## config.mk

```make
export PLATFORM = ihp-sg13g2
export DESIGN_NAME = control_unit
export DESIGN_NICKNAME = d
export VERILOG_FILES = /design/src/rtl/control_unit.sv
export SDC_FILE = /design/constraint.sdc
export NUM_CORES = 1
export LEC_CHECK = 0
export BUFFER_PORTS_ARGS = -buffer_cell sg13g2_buf_2
export CAP_MARGIN = 25
export CORE_MARGIN = 25
export CORE_UTILIZATION = 45
export DETAILED_ROUTE_END_ITERATION = 16
export GPL_TIMING_DRIVEN = 0
export HOLD_SLACK_MARGIN = 0.02
export PLACE_DENSITY = 0.68
export SLEW_MARGIN = 40
export SYNTH_ARGS = -nofsm -noshare
export SYNTH_HDL_FRONTEND = slang
export SYNTH_SLANG_ARGS = --single-unit
```

## constraint.sdc

```tcl
create_clock -name i_clk -period 1.89 [get_ports i_clk]
set_input_delay 0.0945 -clock i_clk [delete_from_list [all_inputs] [get_ports i_clk]]
set_output_delay 0.0945 -clock i_clk [all_outputs]
set_load 0.01 [all_outputs]
```

## src/rtl/control_unit.sv

```systemverilog
// Multi-cycle accumulator-machine control unit: fetch/decode/execute/memory
// sequencing, program counter, instruction register and executed-clock counter.
module control_unit #(
  parameter int unsigned N_BUS  = 16,
  parameter int unsigned N_ADDR = 11,
  parameter int unsigned N_OPC  = 5,
  parameter int unsigned N_CNT  = 16
) (
  input  logic              i_clk,
  input  logic              i_rst,
  input  logic              i_run,
  input  logic [N_BUS-1:0]  i_instr,
  output logic [N_ADDR-1:0] o_pc,
  output logic              o_rd_prog,
  output logic [N_ADDR-1:0] o_operand,
  output logic [1:0]        o_SelA,
  output logic              o_SelB,
  output logic              o_Op,
  output logic              o_WrAcc,
  output logic              o_WrRam,
  output logic              o_RdRam,
  output logic              o_halt,
  output logic [N_CNT-1:0]  o_cycles
);

  localparam logic [N_OPC-1:0] OP_HLT  = N_OPC'(0);
  localparam logic [N_OPC-1:0] OP_STO  = N_OPC'(1);
  localparam logic [N_OPC-1:0] OP_LD   = N_OPC'(2);
  localparam logic [N_OPC-1:0] OP_LDI  = N_OPC'(3);
  localparam logic [N_OPC-1:0] OP_ADD  = N_OPC'(4);
  localparam logic [N_OPC-1:0] OP_ADDI = N_OPC'(5);
  localparam logic [N_OPC-1:0] OP_SUB  = N_OPC'(6);
  localparam logic [N_OPC-1:0] OP_SUBI = N_OPC'(7);

  localparam logic [1:0] SEL_A_MEM = 2'd0;
  localparam logic [1:0] SEL_A_IMM = 2'd1;
  localparam logic [1:0] SEL_A_ALU = 2'd2;

  typedef enum logic [2:0] {
    S_FETCH  = 3'd0,
    S_DECODE = 3'd1,
    S_EXEC   = 3'd2,
    S_MEM    = 3'd3,
    S_HALT   = 3'd4
  } state_t;

  state_t             state_q, state_d;
  logic [N_ADDR-1:0]  pc_q, pc_d;
  logic [N_BUS-1:0]   ir_q, ir_d;
  logic [N_CNT-1:0]   cycles_q;
  logic [N_OPC-1:0]   opcode;

  logic               wr_acc_q, wr_acc_d;
  logic               wr_ram_q, wr_ram_d;
  logic               rd_ram_q, rd_ram_d;
  logic [1:0]         sel_a_q, sel_a_d;
  logic               sel_b_q, sel_b_d;
  logic               op_q, op_d;
  logic               halt_q, halt_d;

  assign opcode = ir_q[N_BUS-1 -: N_OPC];

  // Next state, PC/IR updates and the strobe set registered for the following cycle.
  always_comb begin
    state_d  = state_q;
    pc_d     = pc_q;
    ir_d     = ir_q;
    wr_acc_d = 1'b0;
    wr_ram_d = 1'b0;
    rd_ram_d = 1'b0;
    sel_a_d  = SEL_A_MEM;
    sel_b_d  = 1'b0;
    op_d     = 1'b0;

    case (state_q)
      S_FETCH: begin
        if (i_run) begin
          state_d = S_DECODE;
        end
      end

      S_DECODE: begin
        ir_d    = i_instr;
        state_d = S_EXEC;
      end

      S_EXEC: begin
        case (opcode)
          OP_HLT: begin
            state_d = S_HALT;
          end
          OP_STO: begin
            wr_ram_d = 1'b1;
            pc_d     = pc_q + N_ADDR'(1);
            state_d  = S_FETCH;
          end
          OP_LD, OP_ADD, OP_SUB: begin
            rd_ram_d = 1'b1;
            state_d  = S_MEM;
          end
          OP_LDI: begin
            wr_acc_d = 1'b1;
            sel_a_d  = SEL_A_IMM;
            pc_d     = pc_q + N_ADDR'(1);
            state_d  = S_FETCH;
          end
          OP_ADDI, OP_SUBI: begin
            wr_acc_d = 1'b1;
            sel_a_d  = SEL_A_ALU;
            sel_b_d  = 1'b1;
            op_d     = (opcode == OP_SUBI);
            pc_d     = pc_q + N_ADDR'(1);
            state_d  = S_FETCH;
          end
          default: begin
            pc_d    = pc_q + N_ADDR'(1);
            state_d = S_FETCH;
          end
        endcase
      end

      // Only LD/ADD/SUB reach here; data-memory word is presented next cycle.
      S_MEM: begin
        wr_acc_d = 1'b1;
        if (opcode == OP_LD) begin
          sel_a_d = SEL_A_MEM;
        end else begin
          sel_a_d = SEL_A_ALU;
          sel_b_d = 1'b0;
          op_d    = (opcode == OP_SUB);
        end
        pc_d    = pc_q + N_ADDR'(1);
        state_d = S_FETCH;
      end

      S_HALT: begin
        state_d = S_HALT;
      end

      default: begin
        state_d = S_FETCH;
      end
    endcase
  end

  assign halt_d = (state_d == S_HALT);

  // State, datapath registers and registered control outputs.
  always_ff @(posedge i_clk) begin
    if (i_rst) begin
      state_q  <= S_FETCH;
      pc_q     <= '0;
      ir_q     <= '0;
      wr_acc_q <= 1'b0;
      wr_ram_q <= 1'b0;
      rd_ram_q <= 1'b0;
      sel_a_q  <= SEL_A_MEM;
      sel_b_q  <= 1'b0;
      op_q     <= 1'b0;
      halt_q   <= 1'b0;
    end else begin
      state_q  <= state_d;
      pc_q     <= pc_d;
      ir_q     <= ir_d;
      wr_acc_q <= wr_acc_d;
      wr_ram_q <= wr_ram_d;
      rd_ram_q <= rd_ram_d;
      sel_a_q  <= sel_a_d;
      sel_b_q  <= sel_b_d;
      op_q     <= op_d;
      halt_q   <= halt_d;
    end
  end

  // Executed-clock counter: frozen in HALT, saturates at all-ones.
  always_ff @(posedge i_clk) begin
    if (i_rst) begin
      cycles_q <= '0;
    end else if ((state_q != S_HALT) && (cycles_q != {N_CNT{1'b1}})) begin
      cycles_q <= cycles_q + N_CNT'(1);
    end
  end

  // The ROM samples its address on the same edge that leaves FETCH, so the
  // read strobe must be valid during FETCH itself.
  assign o_rd_prog = (state_q == S_FETCH) && i_run && !i_rst;

  assign o_pc      = pc_q;
  assign o_operand = ir_q[N_ADDR-1:0];
  assign o_SelA    = sel_a_q;
  assign o_SelB    = sel_b_q;
  assign o_Op      = op_q;
  assign o_WrAcc   = wr_acc_q;
  assign o_WrRam   = wr_ram_q;
  assign o_RdRam   = rd_ram_q;
  assign o_halt    = halt_q;
  assign o_cycles  = cycles_q;

endmodule

```

### Word level (Yosys, flattened, before mapping)

Cells that the tools add are included.

| operators by class | value |
|---|---|
| muxes and demuxes | 16 |
| equality and inequality tests | 15 |
| reduce and logical (&&, ||, !) cells | 13 |
| add/subtract/negate cells | 2 |
| bitwise logic cells | 1 |

Operators by type and width:

| kind | count |
|---|---|
| $pmux W11 S2 | 1 |
| $eq A5 B3 Y1 const B | 4 |
| $add A16 B1 Y16 const B | 1 |
| $ne A16 B16 Y1 const B | 1 |
| $pmux W3 S4 | 1 |
| $add A11 B1 Y11 const B | 1 |
| $mux W11 | 1 |
| $eq A5 B2 Y1 const B | 2 |
| $pmux W2 S2 | 2 |
| $eq A3 B2 Y1 const B | 2 |
| $eq A3 B3 Y1 const B | 2 |
| $mux W1 | 6 |
| $pmux W3 S2 | 1 |
| $reduce_or A3 Y1 | 2 |
| $eq A5 B1 Y1 const B | 1 |
| $logic_not A5 Y1 | 1 |
| $pmux W1 S2 | 2 |
| $reduce_or A2 Y1 | 2 |
| $reduce_or A4 Y1 | 1 |
| $eq A3 B1 Y1 const B | 1 |
| $logic_and A1 B1 Y1 | 3 |
| $logic_not A3 Y1 | 1 |
| $mux W3 | 1 |
| $ne A3 B3 Y1 const B | 1 |
| other kinds (6) | 6 |

| word-level totals | value |
|---|---|
| output and inout bits | 47 |
| register bits after elaboration | 54 |
| word-level logic and storage cells | 58 |
| input port bits | 19 |

### Longest topological paths before layout

Gate-level depths: netlist of the first run.

| logic depth | value |
|---|---|
| depth in word-level cells | 5 |
| mapped depth | 6 |
| gate-level depth less buffers | 4 |

### Worst setup path before layout of the first run

No wires, ideal clock.

| timing | value |
|---|---|
| path type | reg-to-reg |
| start | register cycles_q[3], in the netlist o_cycles[3] |
| end | register cycles_q[11], in the netlist o_cycles[11] |
| buffers on the path | 0 |
| slack | 0.765 ns |
| cell stages (with the launch flop) | 5 |
| library setup time | 0.122 ns |
| data required time | 1.768 ns |
| clock period less this slack | 1.125 ns |
| data arrival time | 1.003 ns |
| cells stage by stage | dfrbpq_1 and4_1 nand4_1 nor4_1 mux2_1 |

| between the ends | value |
|---|---|
| word-level cells in the longest chain between the ends | 2 |
| elaborated cells between the ends (all ways) | 3 |
| those cells by class | add/sub: 1; eq/ne: 1; reduce/logical: 1 |

Ends and longest elaborated chain:

| what | RTL line | text |
|---|---|---|
| start, declared | 50 | `logic [N_CNT-1:0] cycles_q;` |
| start signal, assigned | 180 | `cycles_q <= cycles_q + N_CNT'(1);` |
| branches (longest 2 deep; another with $add A16 B1 Y16) | - |  |

Several ways; the timed one is not identified.
A chain may end at the register's enable or synchronous reset.

### Final worst setup path of the first run

| timing | value |
|---|---|
| start | register cycles_q[3], in the netlist o_cycles[3] |
| end | register cycles_q[14], in the netlist o_cycles[14] |

The elaborated chain is that of the path after synthesis.

==> results of run 1 <==
==> flip-flops by register name, indices dropped and copies added, names as in the netlist <==
signal    cells
o_WrAcc       1
o_SelB        1
o_Op          1
o_WrRam       1
state_q       3
o_SelA        2
o_RdRam       1
o_cycles     16
ir_q         16
o_pc         11
==> metrics by stage <==
step | setup WS, ns | total power [mW] | std cells | hold slack, ns
floorplan | 0.765 | 1.69 | 360 | 0.200
global placement | 0.578 | 1.74 | 425 | 0.265
detailed placement | 0.406 | 1.75 | 439 | 0.269
CTS | 0.387 | 2.18 | 453 | 0.0223
global route | 0.239 | 2.25 | 458 | 0.0241
finish | 0.395 | 2.16 | 458 | 0.0399
==> kinds of logic (layout without fill, tap and decap cells) <==
family | after synthesis | after routing | share of synthesized area, %
simple gates | 160 | 160 | 29.5
buf+inv | 38 | 136 | 5.52
mux | 6 | 6 | 2.19
other cells | 1 | 53 | 0.146
xor+xnor | 7 | 7 | 2.05
flops | 53 | 53 | 52.3
compound gates | 43 | 43 | 8.27
==> synthesized netlist by cell type <==
cell type         n
sg13g2_dfrbpq_1  53
sg13g2_nand2_1   45
sg13g2_a21oi_1   31
sg13g2_nor2_1    27
sg13g2_buf_1     20
sg13g2_nand3_1   17
sg13g2_inv_1     15
sg13g2_nand4_1   11
sg13g2_nor2b_1   11
sg13g2_nor4_1    11
sg13g2_nor3_1     8
sg13g2_o21ai_1    8
sg13g2_xnor2_1    7
sg13g2_mux2_1     6
sg13g2_nand2b_1   6
sg13g2_a221oi_1   3
sg13g2_and2_1     3
sg13g2_and3_1     3
sg13g2_nand3b_1   3
sg13g2_or4_1      3
sg13g2_and4_1     2
sg13g2_nor4_2     2
sg13g2_or2_1      2
sg13g2_or3_1      2
sg13g2_a21o_1     1
sg13g2_and3_2     1
sg13g2_and4_2     1
sg13g2_buf_2      1
sg13g2_buf_4      1
sg13g2_buf_8      1
sg13g2_nor2_2     1
sg13g2_or4_2      1
sg13g2_tiehi      1
==> layer usage <==
layer / GRT usage (%) / wire (µm) / vias up
Metal4: 0 / 271 / 0
Metal1: - / - / 1339
Metal2: 15.3 / 5580 / 1052
Metal3: 9.28 / 4460 / 49
Metal5: 0 / 0 / -
==> area by class of cell <==
cell class	instances	share of cell area, %
flip-flops and latches	53	41.3
multi-input cells	216	33.1
repair buffers	86	12.8
tie cells	53	6.11
plain buffers	23	3.06
clock buffers	9	2.08
inverters	15	1.30
clock inverters	3	0.260
==> final timing paths <==
check / end / startpoint / cells past startpoint / slack (ns)
worst max-delay path: o_cycles[14] / o_cycles[3] / 7 / 0.40
worst min-delay path: ir_q[5] / i_instr[5] / 3 / 0.04
worst max register to register: o_cycles[14] / o_cycles[3] / 7 / 0.40
worst min register to register: ir_q[10] / ir_q[10] / 2 / 0.30
==> worst min-delay path, delay by kind of cell <==
family / cells / cell delay, ns
simple gates: 1 / 0.03
compound gates: 1 / 0.05
buf+inv: 1 / 0.06
==> cell usage in the layout, fill, tap and decap left out, types with 6 or more instances in the layout <==
cell                   n
sg13g2_nor2_1         27
sg13g2_nor3_1          8
sg13g2_buf_1          34
sg13g2_mux2_1          6
sg13g2_o21ai_1         8
sg13g2_xnor2_1         7
sg13g2_dfrbpq_1       53
sg13g2_tiehi          53
sg13g2_nand3_1        17
sg13g2_buf_4          10
sg13g2_buf_2          66
sg13g2_a21oi_1        31
sg13g2_nor4_1         11
sg13g2_nand2_1        45
sg13g2_nor2b_1        11
sg13g2_dlygate4sd3_1   7
sg13g2_nand2b_1        6
sg13g2_nand4_1        11
sg13g2_inv_1          18
==> power by group through the flow <==
stage / Combinational (mW) / Sequential [mW] / Clock, mW
after floorplan: 0.0930 / 1.59 / 0
after global placement: 0.148 / 1.60 / 0
after detailed placement: 0.158 / 1.60 / 0
after CTS: 0.161 / 1.57 / 0.445
after global routing: 0.190 / 1.57 / 0.489
final: 0.167 / 1.57 / 0.424
==> repair_timing <==
action,4_1_cts,5_1_grt
endpoints found under the setup margin,0,0
hold buffers,2,5
hold endpoints to repair,2,5
==> metrics.txt, run 1 <==
# TYPE chip_impl_metric gauge
chip_impl_metric{name="finish.utilization",unit="%"} 59.2
chip_impl_metric{name="clock_latency",unit="ns"} 0.23
chip_impl_metric{name="grt_max_degree",unit=""} 9
chip_impl_metric{name="io_port_bufs",unit=""} 65
chip_impl_metric{name="ctsLongestPathBuffers",unit=""} 2
chip_impl_metric{name="design.die.area",unit="mm²"} 0.0240
chip_impl_metric{name="drt_first_iter_violations",unit=""} 112
chip_impl_metric{name="cts_post_setup_buffers_inserted",unit=""} 0
chip_impl_metric{name="timing.critical_path.fanout_max",unit=""} 8
chip_impl_metric{name="mean_post_synth_cell_area",unit="µm²"} 16.1
chip_impl_metric{name="finClkSkew",unit="ns"} 0.00546
chip_impl_info{name="clock_tree.root_cell",value="sg13g2_buf_4"} 1
chip_impl_metric{name="drc",unit=""} 0
chip_impl_metric{name="grt_first_pass_wirelength",unit="mm"} 16.2
chip_impl_metric{name="final_setup_violations",unit=""} 0
chip_impl_metric{name="proportion_of_layout_cells_with_a_drive_suffix_above_1",unit="%"} 18.1
chip_impl_metric{name="wirelength",unit="mm"} 10.3
chip_impl_metric{name="post_synth_inst_count",unit=""} 308
chip_impl_info{name="result_of_the_run",value="finished, final reports clean"} 1
chip_impl_metric{name="worst-endpoint-arrival",unit="ns"} 1.58
chip_impl_info{name="critical_path.startpoint_type",value="flip-flop"} 1
chip_impl_metric{name="cp_num_buf_inv",unit=""} 3
chip_impl_info{name="critical_path.endpoint_type",value="flip-flop"} 1
chip_impl_metric{name="synth_top_area_share",unit="%"} 52.3
chip_impl_metric{name="fp.coreArea",unit="mm²"} 0.0106
chip_impl_metric{name="taps",unit=""} 0
chip_impl_metric{name="row_count",unit=""} 27
chip_impl_metric{name="initial_util",unit="%"} 46.7
chip_impl_metric{name="fanout_violations",unit=""} 0
chip_impl_metric{name="nets",unit=""} 476
chip_impl_metric{name="cts.sinks",unit=""} 53
chip_impl_metric{name="critical_path_required",unit="ns"} 1.98
chip_impl_metric{name="dpl_cell_area",unit="mm²"} 0.00603
chip_impl_metric{name="post_drt_wl_per_cell",unit="µm"} 22.5
chip_impl_metric{name="drv_slew",unit=""} 0
chip_impl_metric{name="antenna_found_initial",unit=""} 0
chip_impl_metric{name="slowest_delay",unit="ns"} 0.24
chip_impl_metric{name="route.vias.total",unit=""} 2440
chip_impl_metric{name="power_density_relative_to_cell_area",unit="mW/mm²"} 344
chip_impl_metric{name="report.final.hold_viol_count",unit=""} 0
chip_impl_metric{name="chipWidth",unit="µm"} 155
chip_impl_metric{name="slew_headroom",unit="%"} 87.2
chip_impl_metric{name="gr-usage-all-layers",unit="%"} 5.97
chip_impl_metric{name="maxClockFrequency",unit="GHz"} 0.669
chip_impl_metric{name="area.sequential",unit="mm²"} 0.00260
chip_impl_info{name="grt_setup_unrepaired",value="no"} 1
chip_impl_metric{name="cts_repair_resize_count",unit=""} 0
chip_impl_metric{name="place.gp.congestion",unit=""} 0.515
chip_impl_info{name="crit_path_cell_trace",value="buf_1, and4_1, and4_2, buf_8, buf_1, nand3_1, a221oi_1"} 1
chip_impl_metric{name="netSwitchingFraction",unit="%"} 16.6
chip_impl_metric{name="dp.final_hpwl",unit="mm"} 8.21
chip_impl_metric{name="ys_seq_area_share",unit="%"} 52.3
chip_impl_metric{name="overflow",unit=""} 0
chip_impl_info{name="cp_common_cell",value="sg13g2_buf_1"} 1
chip_impl_metric{name="ir_worst_vdd",unit="µV"} 2810
chip_impl_metric{name="final_min_period_over_clock_period",unit="%"} 79.1
chip_impl_info{name="worst_hold_path_type",value="input pin to flip-flop"} 1
chip_impl_metric{name="share_clk_of_total_power",unit="%"} 19.6
chip_impl_metric{name="cts-htree-levels",unit=""} 3
chip_impl_metric{name="yosysWarnings",unit=""} 1
chip_impl_info{name="cts_tree",value="done"} 1
chip_impl_metric{name="numCtsBuffers",unit=""} 9
chip_impl_metric{name="mappedNetlistArea",unit="mm²"} 0.00496
chip_impl_metric{name="total_leakage_power",unit="nW"} 292
chip_impl_metric{name="internal_power",unit="mW"} 1.80
chip_impl_info{name="synth_top_cells_by_area",value="sg13g2_dfrbpq_1 (52%), sg13g2_nand2_1 (6.6%), sg13g2_a21oi_1 (5.7%)"} 1
chip_impl_metric{name="ys_ff_latch",unit=""} 53
chip_impl_metric{name="max_slew.worst_pin.slew",unit="ns"} 0.320
chip_impl_metric{name="layout_min_cycle_time",unit="ns"} 1.49
chip_impl_metric{name="final_cell_area",unit="mm²"} 0.00629
chip_impl_metric{name="die_h",unit="µm"} 155
chip_impl_metric{name="power.net_switching",unit="mW"} 0.359
chip_impl_metric{name="multi_input_combinational_cell_area",unit="mm²"} 0.00208
chip_impl_metric{name="power_frac_comb",unit="%"} 7.7
chip_impl_metric{name="ant_nets",unit=""} 0
chip_impl_metric{name="drv_cap",unit=""} 0
chip_impl_info{name="critPathTopFamily",value="simple AND/OR/NAND/NOR gates"} 1
chip_impl_metric{name="via_count_of_the_first_global_routing_pass",unit=""} 2480
chip_impl_metric{name="clk_pin_slew_worst_paths",unit="ns"} 0.05
chip_impl_metric{name="final.setup.tns",unit="ns"} 0
chip_impl_metric{name="router_iterations_before_antenna_repair",unit=""} 4
chip_impl_metric{name="antennaDiodeCount",unit=""} 0
chip_impl_info{name="worst_path_max_delay_cell",value="sg13g2_and4_2"} 1
chip_impl_info{name="synth.largest_area_cell",value="sg13g2_dfrbpq_1"} 1
chip_impl_metric{name="area.growth.synth_to_final",unit="%"} 26.8
chip_impl_metric{name="detail_route.vias_per_cell",unit=""} 5.33
chip_impl_info{name="worst-setup-path-type",value="flip-flop to flip-flop"} 1
chip_impl_metric{name="synth_cell_types",unit=""} 33
chip_impl_metric{name="pin_count",unit=""} 66
chip_impl_metric{name="seq_pwr_share",unit="%"} 72.7
chip_impl_metric{name="fillCellCount",unit=""} 617
Note: power is estimated with default switching activity, not from simulation.
==> run 2: changes to the inputs <==
==> constraint.sdc (replaced) <==
create_clock -name i_clk -period 1.45 [get_ports i_clk]
set_input_delay 0.0725 -clock i_clk [delete_from_list [all_inputs] [get_ports i_clk]]
set_output_delay 0.0725 -clock i_clk [all_outputs]
set_load 0.01 [all_outputs]
==> metrics.txt, run 2 (synthesis results as in run 1) <==
# TYPE chip_impl_metric gauge
chip_impl_metric{name="pin_count",unit=""} 66
chip_impl_metric{name="ant_nets",unit=""} 0
chip_impl_metric{name="router_iterations_before_antenna_repair",unit=""} 4
chip_impl_metric{name="fanout_violations",unit=""} 0
chip_impl_metric{name="initial_util",unit="%"} 46.7
chip_impl_metric{name="drv_slew",unit=""} 0
chip_impl_metric{name="total_power_consumption_of_the_routed_design",unit="mW"} 2.84
chip_impl_metric{name="detail_route.vias_per_cell",unit=""} 5.37
chip_impl_info{name="cts_tree",value="done"} 1
chip_impl_metric{name="drc",unit=""} 0
chip_impl_metric{name="final_cell_area",unit="mm²"} 0.00645
chip_impl_metric{name="slew_headroom",unit="%"} 87.2
chip_impl_metric{name="taps",unit=""} 0
chip_impl_metric{name="clk_pin_slew_worst_paths",unit="ns"} 0.05
chip_impl_info{name="worst_path_max_delay_cell",value="sg13g2_nand4_1"} 1
chip_impl_metric{name="fp.coreArea",unit="mm²"} 0.0106
chip_impl_info{name="clock_tree.root_cell",value="sg13g2_buf_4"} 1
chip_impl_metric{name="dpl_cell_area",unit="mm²"} 0.00603
chip_impl_info{name="critical_path.startpoint_type",value="flip-flop"} 1
chip_impl_metric{name="total_leakage_power",unit="nW"} 286
chip_impl_metric{name="timing.reg2reg.setup_slack",unit="ns"} 0.09
chip_impl_metric{name="final_setup_violations",unit=""} 0
chip_impl_metric{name="layout_min_cycle_time",unit="ns"} 1.36
chip_impl_metric{name="chipWidth",unit="µm"} 155
chip_impl_metric{name="critical_path_required",unit="ns"} 1.56
chip_impl_metric{name="drv_cap",unit=""} 0
chip_impl_metric{name="slowest_delay",unit="ns"} 0.30
chip_impl_info{name="worst_hold_path_type",value="input pin to flip-flop"} 1
chip_impl_metric{name="finClkSkew",unit="ns"} 0.00534
chip_impl_metric{name="antennaDiodeCount",unit=""} 0
chip_impl_metric{name="final_min_period_over_clock_period",unit="%"} 93.5
chip_impl_metric{name="grt_max_degree",unit=""} 9
chip_impl_metric{name="io_port_bufs",unit=""} 65
chip_impl_info{name="worst_hold_path.endpoint",value="state_q[0]"} 1
chip_impl_metric{name="worst-endpoint-arrival",unit="ns"} 1.47
chip_impl_info{name="final_common_cell",value="sg13g2_buf_2"} 1
chip_impl_metric{name="cts.sinks",unit=""} 53
chip_impl_metric{name="row_count",unit=""} 27
chip_impl_metric{name="timing.critical_path.fanout_max",unit=""} 8
chip_impl_metric{name="power_density_relative_to_cell_area",unit="mW/mm²"} 440
chip_impl_metric{name="finish.utilization",unit="%"} 60.7
chip_impl_metric{name="report.final.hold_viol_count",unit=""} 0
chip_impl_info{name="grt_setup_unrepaired",value="no"} 1
chip_impl_info{name="hold_path.startpoint",value="i_run"} 1
chip_impl_metric{name="overflow",unit=""} 0
chip_impl_metric{name="max_slew.worst_pin.slew",unit="ns"} 0.322
chip_impl_metric{name="area.growth.synth_to_final",unit="%"} 30.0
chip_impl_info{name="result_of_the_run",value="finished, final reports clean"} 1
chip_impl_metric{name="design.die.area",unit="mm²"} 0.0240
chip_impl_metric{name="worst_hold_path_cells",unit=""} 3
chip_impl_info{name="worst-setup-path-type",value="flip-flop to flip-flop"} 1
chip_impl_metric{name="numCtsBuffers",unit=""} 9
chip_impl_metric{name="cts-htree-levels",unit=""} 3
chip_impl_metric{name="place.gp.congestion",unit=""} 0.515
chip_impl_metric{name="antenna_found_initial",unit=""} 0
chip_impl_metric{name="post_drt_wl_per_cell",unit="µm"} 22.5
chip_impl_metric{name="via_count_of_the_first_global_routing_pass",unit=""} 2526
chip_impl_metric{name="nets",unit=""} 485
chip_impl_metric{name="wirelength",unit="mm"} 10.5
chip_impl_metric{name="ctsLongestPathBuffers",unit=""} 2
chip_impl_info{name="crit_path_cell_trace",value="buf_2, and4_1, nand4_1, nor4_1, mux2_1"} 1
chip_impl_metric{name="proportion_of_layout_cells_with_a_drive_suffix_above_1",unit="%"} 18.4
chip_impl_metric{name="cp_num_buf_inv",unit=""} 1
chip_impl_metric{name="ff2ff_path_depth",unit=""} 5
chip_impl_info{name="critical_path.endpoint_type",value="flip-flop"} 1
chip_impl_metric{name="maxClockFrequency",unit="GHz"} 0.738
chip_impl_metric{name="route.vias.total",unit=""} 2506
chip_impl_metric{name="drt_first_iter_violations",unit=""} 103
chip_impl_info{name="worst_r2r_end",value="o_cycles[11]"} 1
chip_impl_metric{name="die_h",unit="µm"} 155
chip_impl_metric{name="ir_worst_vdd",unit="µV"} 3720
chip_impl_info{name="final_cell_mix",value="sg13g2_buf_2 (67), sg13g2_dfrbpq_1 (53), sg13g2_tiehi (53), sg13g2_nand2_1 (44), sg13g2_buf_1 (32)"} 1
chip_impl_metric{name="grt_first_pass_wirelength",unit="mm"} 16.7
chip_impl_metric{name="dp.final_hpwl",unit="mm"} 8.21
chip_impl_info{name="regToRegStartpoint",value="o_cycles[3]"} 1
chip_impl_info{name="critPathTopFamily",value="simple AND/OR/NAND/NOR gates"} 1
chip_impl_metric{name="clock_latency",unit="ns"} 0.23
chip_impl_metric{name="gr-usage-all-layers",unit="%"} 6.14
[run 2: report_power, final]
group	switching (mW)	internal (mW)
clock	0.318	0.236
combinational	0.129	0.106
sequential	0.0261	2.02
[run 2: cell type report]
type,instances,area [µm²]
repair buffers,95,962
clock buffers,9,131
flip-flops and latches,53,2600
tie cells,53,385
multi-input cells,216,2090
fillers,602,4180
plain buffers,23,192
clock inverters,3,16.3
inverters,15,81.6
[run 2: through the flow]
| step | setup TNS (ns) | hold slack (ns) | cells | worst slack [ns] |
|---|---|---|---|---|
| 4_1_cts | 0 | 0.0221 | 466 | 0.0310 |
| 2_1_floorplan | 0 | 0.178 | 360 | 0.325 |
| 5_1_grt | 0 | 0.0770 | 467 | 0.000707 |
| 3_5_place_dp | -0.0338 | 0.247 | 439 | -0.0338 |
| 3_3_place_gp | 0 | 0.243 | 425 | 0.138 |
| 6_report | 0 | 0.0900 | 467 | 0.0944 |
[run 2: metal layers]
metal	vias to the layer above	routed length [µm]	track usage, %
Metal1	1359	-	-
Metal2	1090	5760	16.0
Metal3	57	4460	9.29
Metal4	0	292	0
Metal5	-	0	0
[run 2: worst max-delay path by stage]
stage / from / endpoint / slack [ns] / depth (start not counted)
floorplan: o_cycles[3] / o_cycles[11] / 0.33 / 4
global placement: o_cycles[3] / o_cycles[11] / 0.14 / 4
detailed placement: o_cycles[3] / o_cycles[14] / -0.03 / 7
CTS: o_cycles[3] / o_cycles[14] / 0.03 / 7
global route: o_cycles[3] / o_cycles[14] / 0.0007 / 7
finish: o_cycles[3] / o_cycles[11] / 0.09 / 5
[run 2: timing repair]
| item | 4_1_cts | 5_1_grt |
|---|---|---|
| endpoints found under the hold margin | 15 | 1 |
| hold buffers | 15 | 1 |
| gates resized for setup | 1 | 3 |
| endpoints found under the setup margin | 2 | 12 |
| setup buffers | 0 | 0 |
[run 2: worst min-delay path, cell delays in order]
cell and delay (ns):
sg13g2_buf_2 0.06, sg13g2_and3_1 0.08, sg13g2_nand2b_1 0.08
==> run 3: changes to the inputs <==
--- a/config.mk
+++ b/config.mk
@@ -8,12 +8,12 @@
 export BUFFER_PORTS_ARGS = -buffer_cell sg13g2_buf_2
 export CAP_MARGIN = 25
 export CORE_MARGIN = 25
-export CORE_UTILIZATION = 45
+export CORE_UTILIZATION = 50
 export DETAILED_ROUTE_END_ITERATION = 16
 export GPL_TIMING_DRIVEN = 0
 export HOLD_SLACK_MARGIN = 0.02
-export PLACE_DENSITY = 0.68
-export SLEW_MARGIN = 40
+export PLACE_DENSITY = 0.75
+export SLEW_MARGIN = 20
 export SYNTH_ARGS = -nofsm -noshare
 export SYNTH_HDL_FRONTEND = slang
 export SYNTH_SLANG_ARGS = --single-unit
==> metrics.txt, run 3 (synthesis results as in run 1) <==
# TYPE chip_impl_metric gauge
chip_impl_info{name="result_of_the_run",value="finished, final reports clean"} 1
chip_impl_metric{name="slew_headroom",unit="%"} 86.2
chip_impl_metric{name="drv_cap",unit=""} 0
chip_impl_metric{name="hold_slack",unit="ns"} 0.0794
chip_impl_metric{name="antenna_found_initial",unit=""} 0
chip_impl_metric{name="maxClockFrequency",unit="GHz"} 0.752
chip_impl_info{name="critPathTopFamily",value="simple AND/OR/NAND/NOR gates"} 1
chip_impl_metric{name="power_density_relative_to_cell_area",unit="mW/mm²"} 440
chip_impl_metric{name="detail_route.vias_per_cell",unit=""} 5.38
chip_impl_metric{name="grt_max_degree",unit=""} 9
chip_impl_metric{name="drc",unit=""} 0
chip_impl_info{name="grt_setup_unrepaired",value="no"} 1
chip_impl_metric{name="cts-htree-levels",unit=""} 3
chip_impl_metric{name="proportion_of_layout_cells_with_a_drive_suffix_above_1",unit="%"} 18.4
chip_impl_metric{name="cts.sinks",unit=""} 53
chip_impl_metric{name="fanout_violations",unit=""} 0
chip_impl_metric{name="row_count",unit=""} 25
chip_impl_metric{name="io_port_bufs",unit=""} 65
chip_impl_info{name="worst-setup-path-type",value="flip-flop to flip-flop"} 1
chip_impl_metric{name="finish.utilization",unit="%"} 69.0
chip_impl_metric{name="dp.final_hpwl",unit="mm"} 7.98
chip_impl_metric{name="cp_num_buf_inv",unit=""} 3
chip_impl_metric{name="place.gp.congestion",unit=""} 0.525
chip_impl_metric{name="chipWidth",unit="µm"} 150
chip_impl_metric{name="post_drt_wl_per_cell",unit="µm"} 22.2
chip_impl_info{name="final_common_cell",value="sg13g2_buf_2"} 1
chip_impl_metric{name="numCtsBuffers",unit=""} 9
chip_impl_metric{name="slowest_delay",unit="ns"} 0.23
chip_impl_metric{name="worst-endpoint-arrival",unit="ns"} 1.42
chip_impl_info{name="worst_hold_path_type",value="input pin to flip-flop"} 1
chip_impl_metric{name="internal_power",unit="mW"} 2.37
chip_impl_metric{name="timing.reg2reg.setup_slack",unit="ns"} 0.12
chip_impl_metric{name="nets",unit=""} 485
chip_impl_info{name="crit_path_cell_trace",value="buf_4, and4_1, and4_2, buf_8, buf_2, nand3_1, a221oi_1"} 1
chip_impl_metric{name="initial_util",unit="%"} 53.1
chip_impl_metric{name="area.growth.synth_to_final",unit="%"} 30.0
chip_impl_metric{name="fp.coreArea",unit="mm²"} 0.00934
chip_impl_metric{name="final_setup_violations",unit=""} 0
chip_impl_metric{name="max_slew.worst_pin.slew",unit="ns"} 0.345
chip_impl_metric{name="design.die.area",unit="mm²"} 0.0224
chip_impl_metric{name="via_count_of_the_first_global_routing_pass",unit=""} 2537
chip_impl_metric{name="wirelength",unit="mm"} 10.4
chip_impl_metric{name="grt_first_pass_wirelength",unit="mm"} 16.0
chip_impl_metric{name="share_clk_of_total_power",unit="%"} 19.5
chip_impl_metric{name="pin_count",unit=""} 66
chip_impl_metric{name="seq_pwr_share",unit="%"} 72.2
chip_impl_info{name="worst_path_max_delay_cell",value="sg13g2_and4_2"} 1
chip_impl_metric{name="layout_min_cycle_time",unit="ns"} 1.33
chip_impl_info{name="clock_tree.root_cell",value="sg13g2_buf_4"} 1
chip_impl_metric{name="power_frac_comb",unit="%"} 8.3
chip_impl_metric{name="ant_nets",unit=""} 0
chip_impl_info{name="final_cell_mix",value="sg13g2_buf_2 (67), sg13g2_dfrbpq_1 (53), sg13g2_tiehi (53), sg13g2_nand2_1 (44), sg13g2_buf_1 (32)"} 1
chip_impl_info{name="critical_path.startpoint_type",value="flip-flop"} 1
chip_impl_metric{name="ir_worst_vdd",unit="µV"} 5160
chip_impl_info{name="critical_path.endpoint_type",value="flip-flop"} 1
chip_impl_metric{name="die_h",unit="µm"} 150
chip_impl_metric{name="ctsLongestPathBuffers",unit=""} 2
chip_impl_metric{name="clk_pin_slew_worst_paths",unit="ns"} 0.05
chip_impl_metric{name="drt_first_iter_violations",unit=""} 138
chip_impl_metric{name="final.setup.tns",unit="ns"} 0
chip_impl_metric{name="antennaDiodeCount",unit=""} 0
chip_impl_metric{name="final_min_period_over_clock_period",unit="%"} 91.7
chip_impl_info{name="cts_tree",value="done"} 1
chip_impl_metric{name="critical_path_required",unit="ns"} 1.54
chip_impl_metric{name="finClkSkew",unit="ns"} 0.00435
chip_impl_metric{name="overflow",unit=""} 0
chip_impl_metric{name="clock_latency",unit="ns"} 0.23
chip_impl_metric{name="drv_slew",unit=""} 0
chip_impl_metric{name="taps",unit=""} 0
chip_impl_metric{name="timing.critical_path.fanout_max",unit=""} 8
chip_impl_metric{name="report.final.hold_viol_count",unit=""} 0
chip_impl_metric{name="power.net_switching",unit="mW"} 0.473
chip_impl_metric{name="gr-usage-all-layers",unit="%"} 6.43
chip_impl_metric{name="router_iterations_before_antenna_repair",unit=""} 4
chip_impl_metric{name="netSwitchingFraction",unit="%"} 16.7
chip_impl_metric{name="total_leakage_power",unit="nW"} 214
chip_impl_metric{name="route.vias.total",unit=""} 2512
-- run 3: cell counts in the layout (fill, tap and decap cells not counted) --
Identical to the previous run, type by type.
-- run 3: routing by layer --
metal	up-vias	wire [µm]	GRT usage [%]
Metal5	-	0	0
Metal4	0	294	0
Metal1	1358	-	-
Metal2	1100	5680	16.8
Metal3	54	4400	9.70
-- run 3: cell type report --
cell class	instances	area, µm²
plain buffers	23	192
multi-input cells	216	2090
clock buffers	9	131
fillers	457	2890
tie cells	53	385
inverters	15	81.6
clock inverters	3	16.3
flip-flops and latches	53	2600
repair buffers	95	962
-- run 3: power by group through the flow --
stage	registers (mW)	clock network (mW)	logic [mW]
final	2.05	0.554	0.235
after global routing	2.05	0.628	0.262
after global placement	2.08	0	0.193
after floorplan	2.08	0	0.121
after CTS	2.05	0.575	0.231
after detailed placement	2.08	0	0.204
-- run 3: worst paths after layout --
kind                            cells past startpoint      endpoint        start
worst max-delay path                                7  o_cycles[14]  o_cycles[3]
worst min-delay path                                3    state_q[0]        i_run
worst max register to register                      7  o_cycles[14]  o_cycles[3]
worst min register to register                      2       ir_q[4]      ir_q[4]
-- run 3: timing repair --
| action | in CTS | in global routing |
|---|---|---|
| hold buffers | 16 | 0 |
| gates resized for setup | 1 | 3 |
| setup endpoints to repair | 1 | 5 |
| pin swaps | 0 | 1 |
| hold endpoints to repair | 16 | 0 |
| setup buffers | 0 | 0 |
-- run 3: per-stage QoR --
stage               instance area (µm²)  total power [mW]  cells  setup WS [ns]
floorplan                          5340              2.20    360          0.325
global route                       6450              2.94    467         0.0105
detailed placement                 6030              2.28    439         0.0123
global placement                   5930              2.27    425          0.191
finish                             6450              2.84    467          0.121
CTS                                6440              2.85    467         0.0611
-- run 3: worst reg2reg max path: cells and delay by family (launching register included) --
family,cells,stage delay (ns)
and+or+nand+nor,3,0.50
buffers and inverters,3,0.32
DFF,1,0.20
AOI/OAI and AO/OA,1,0.16
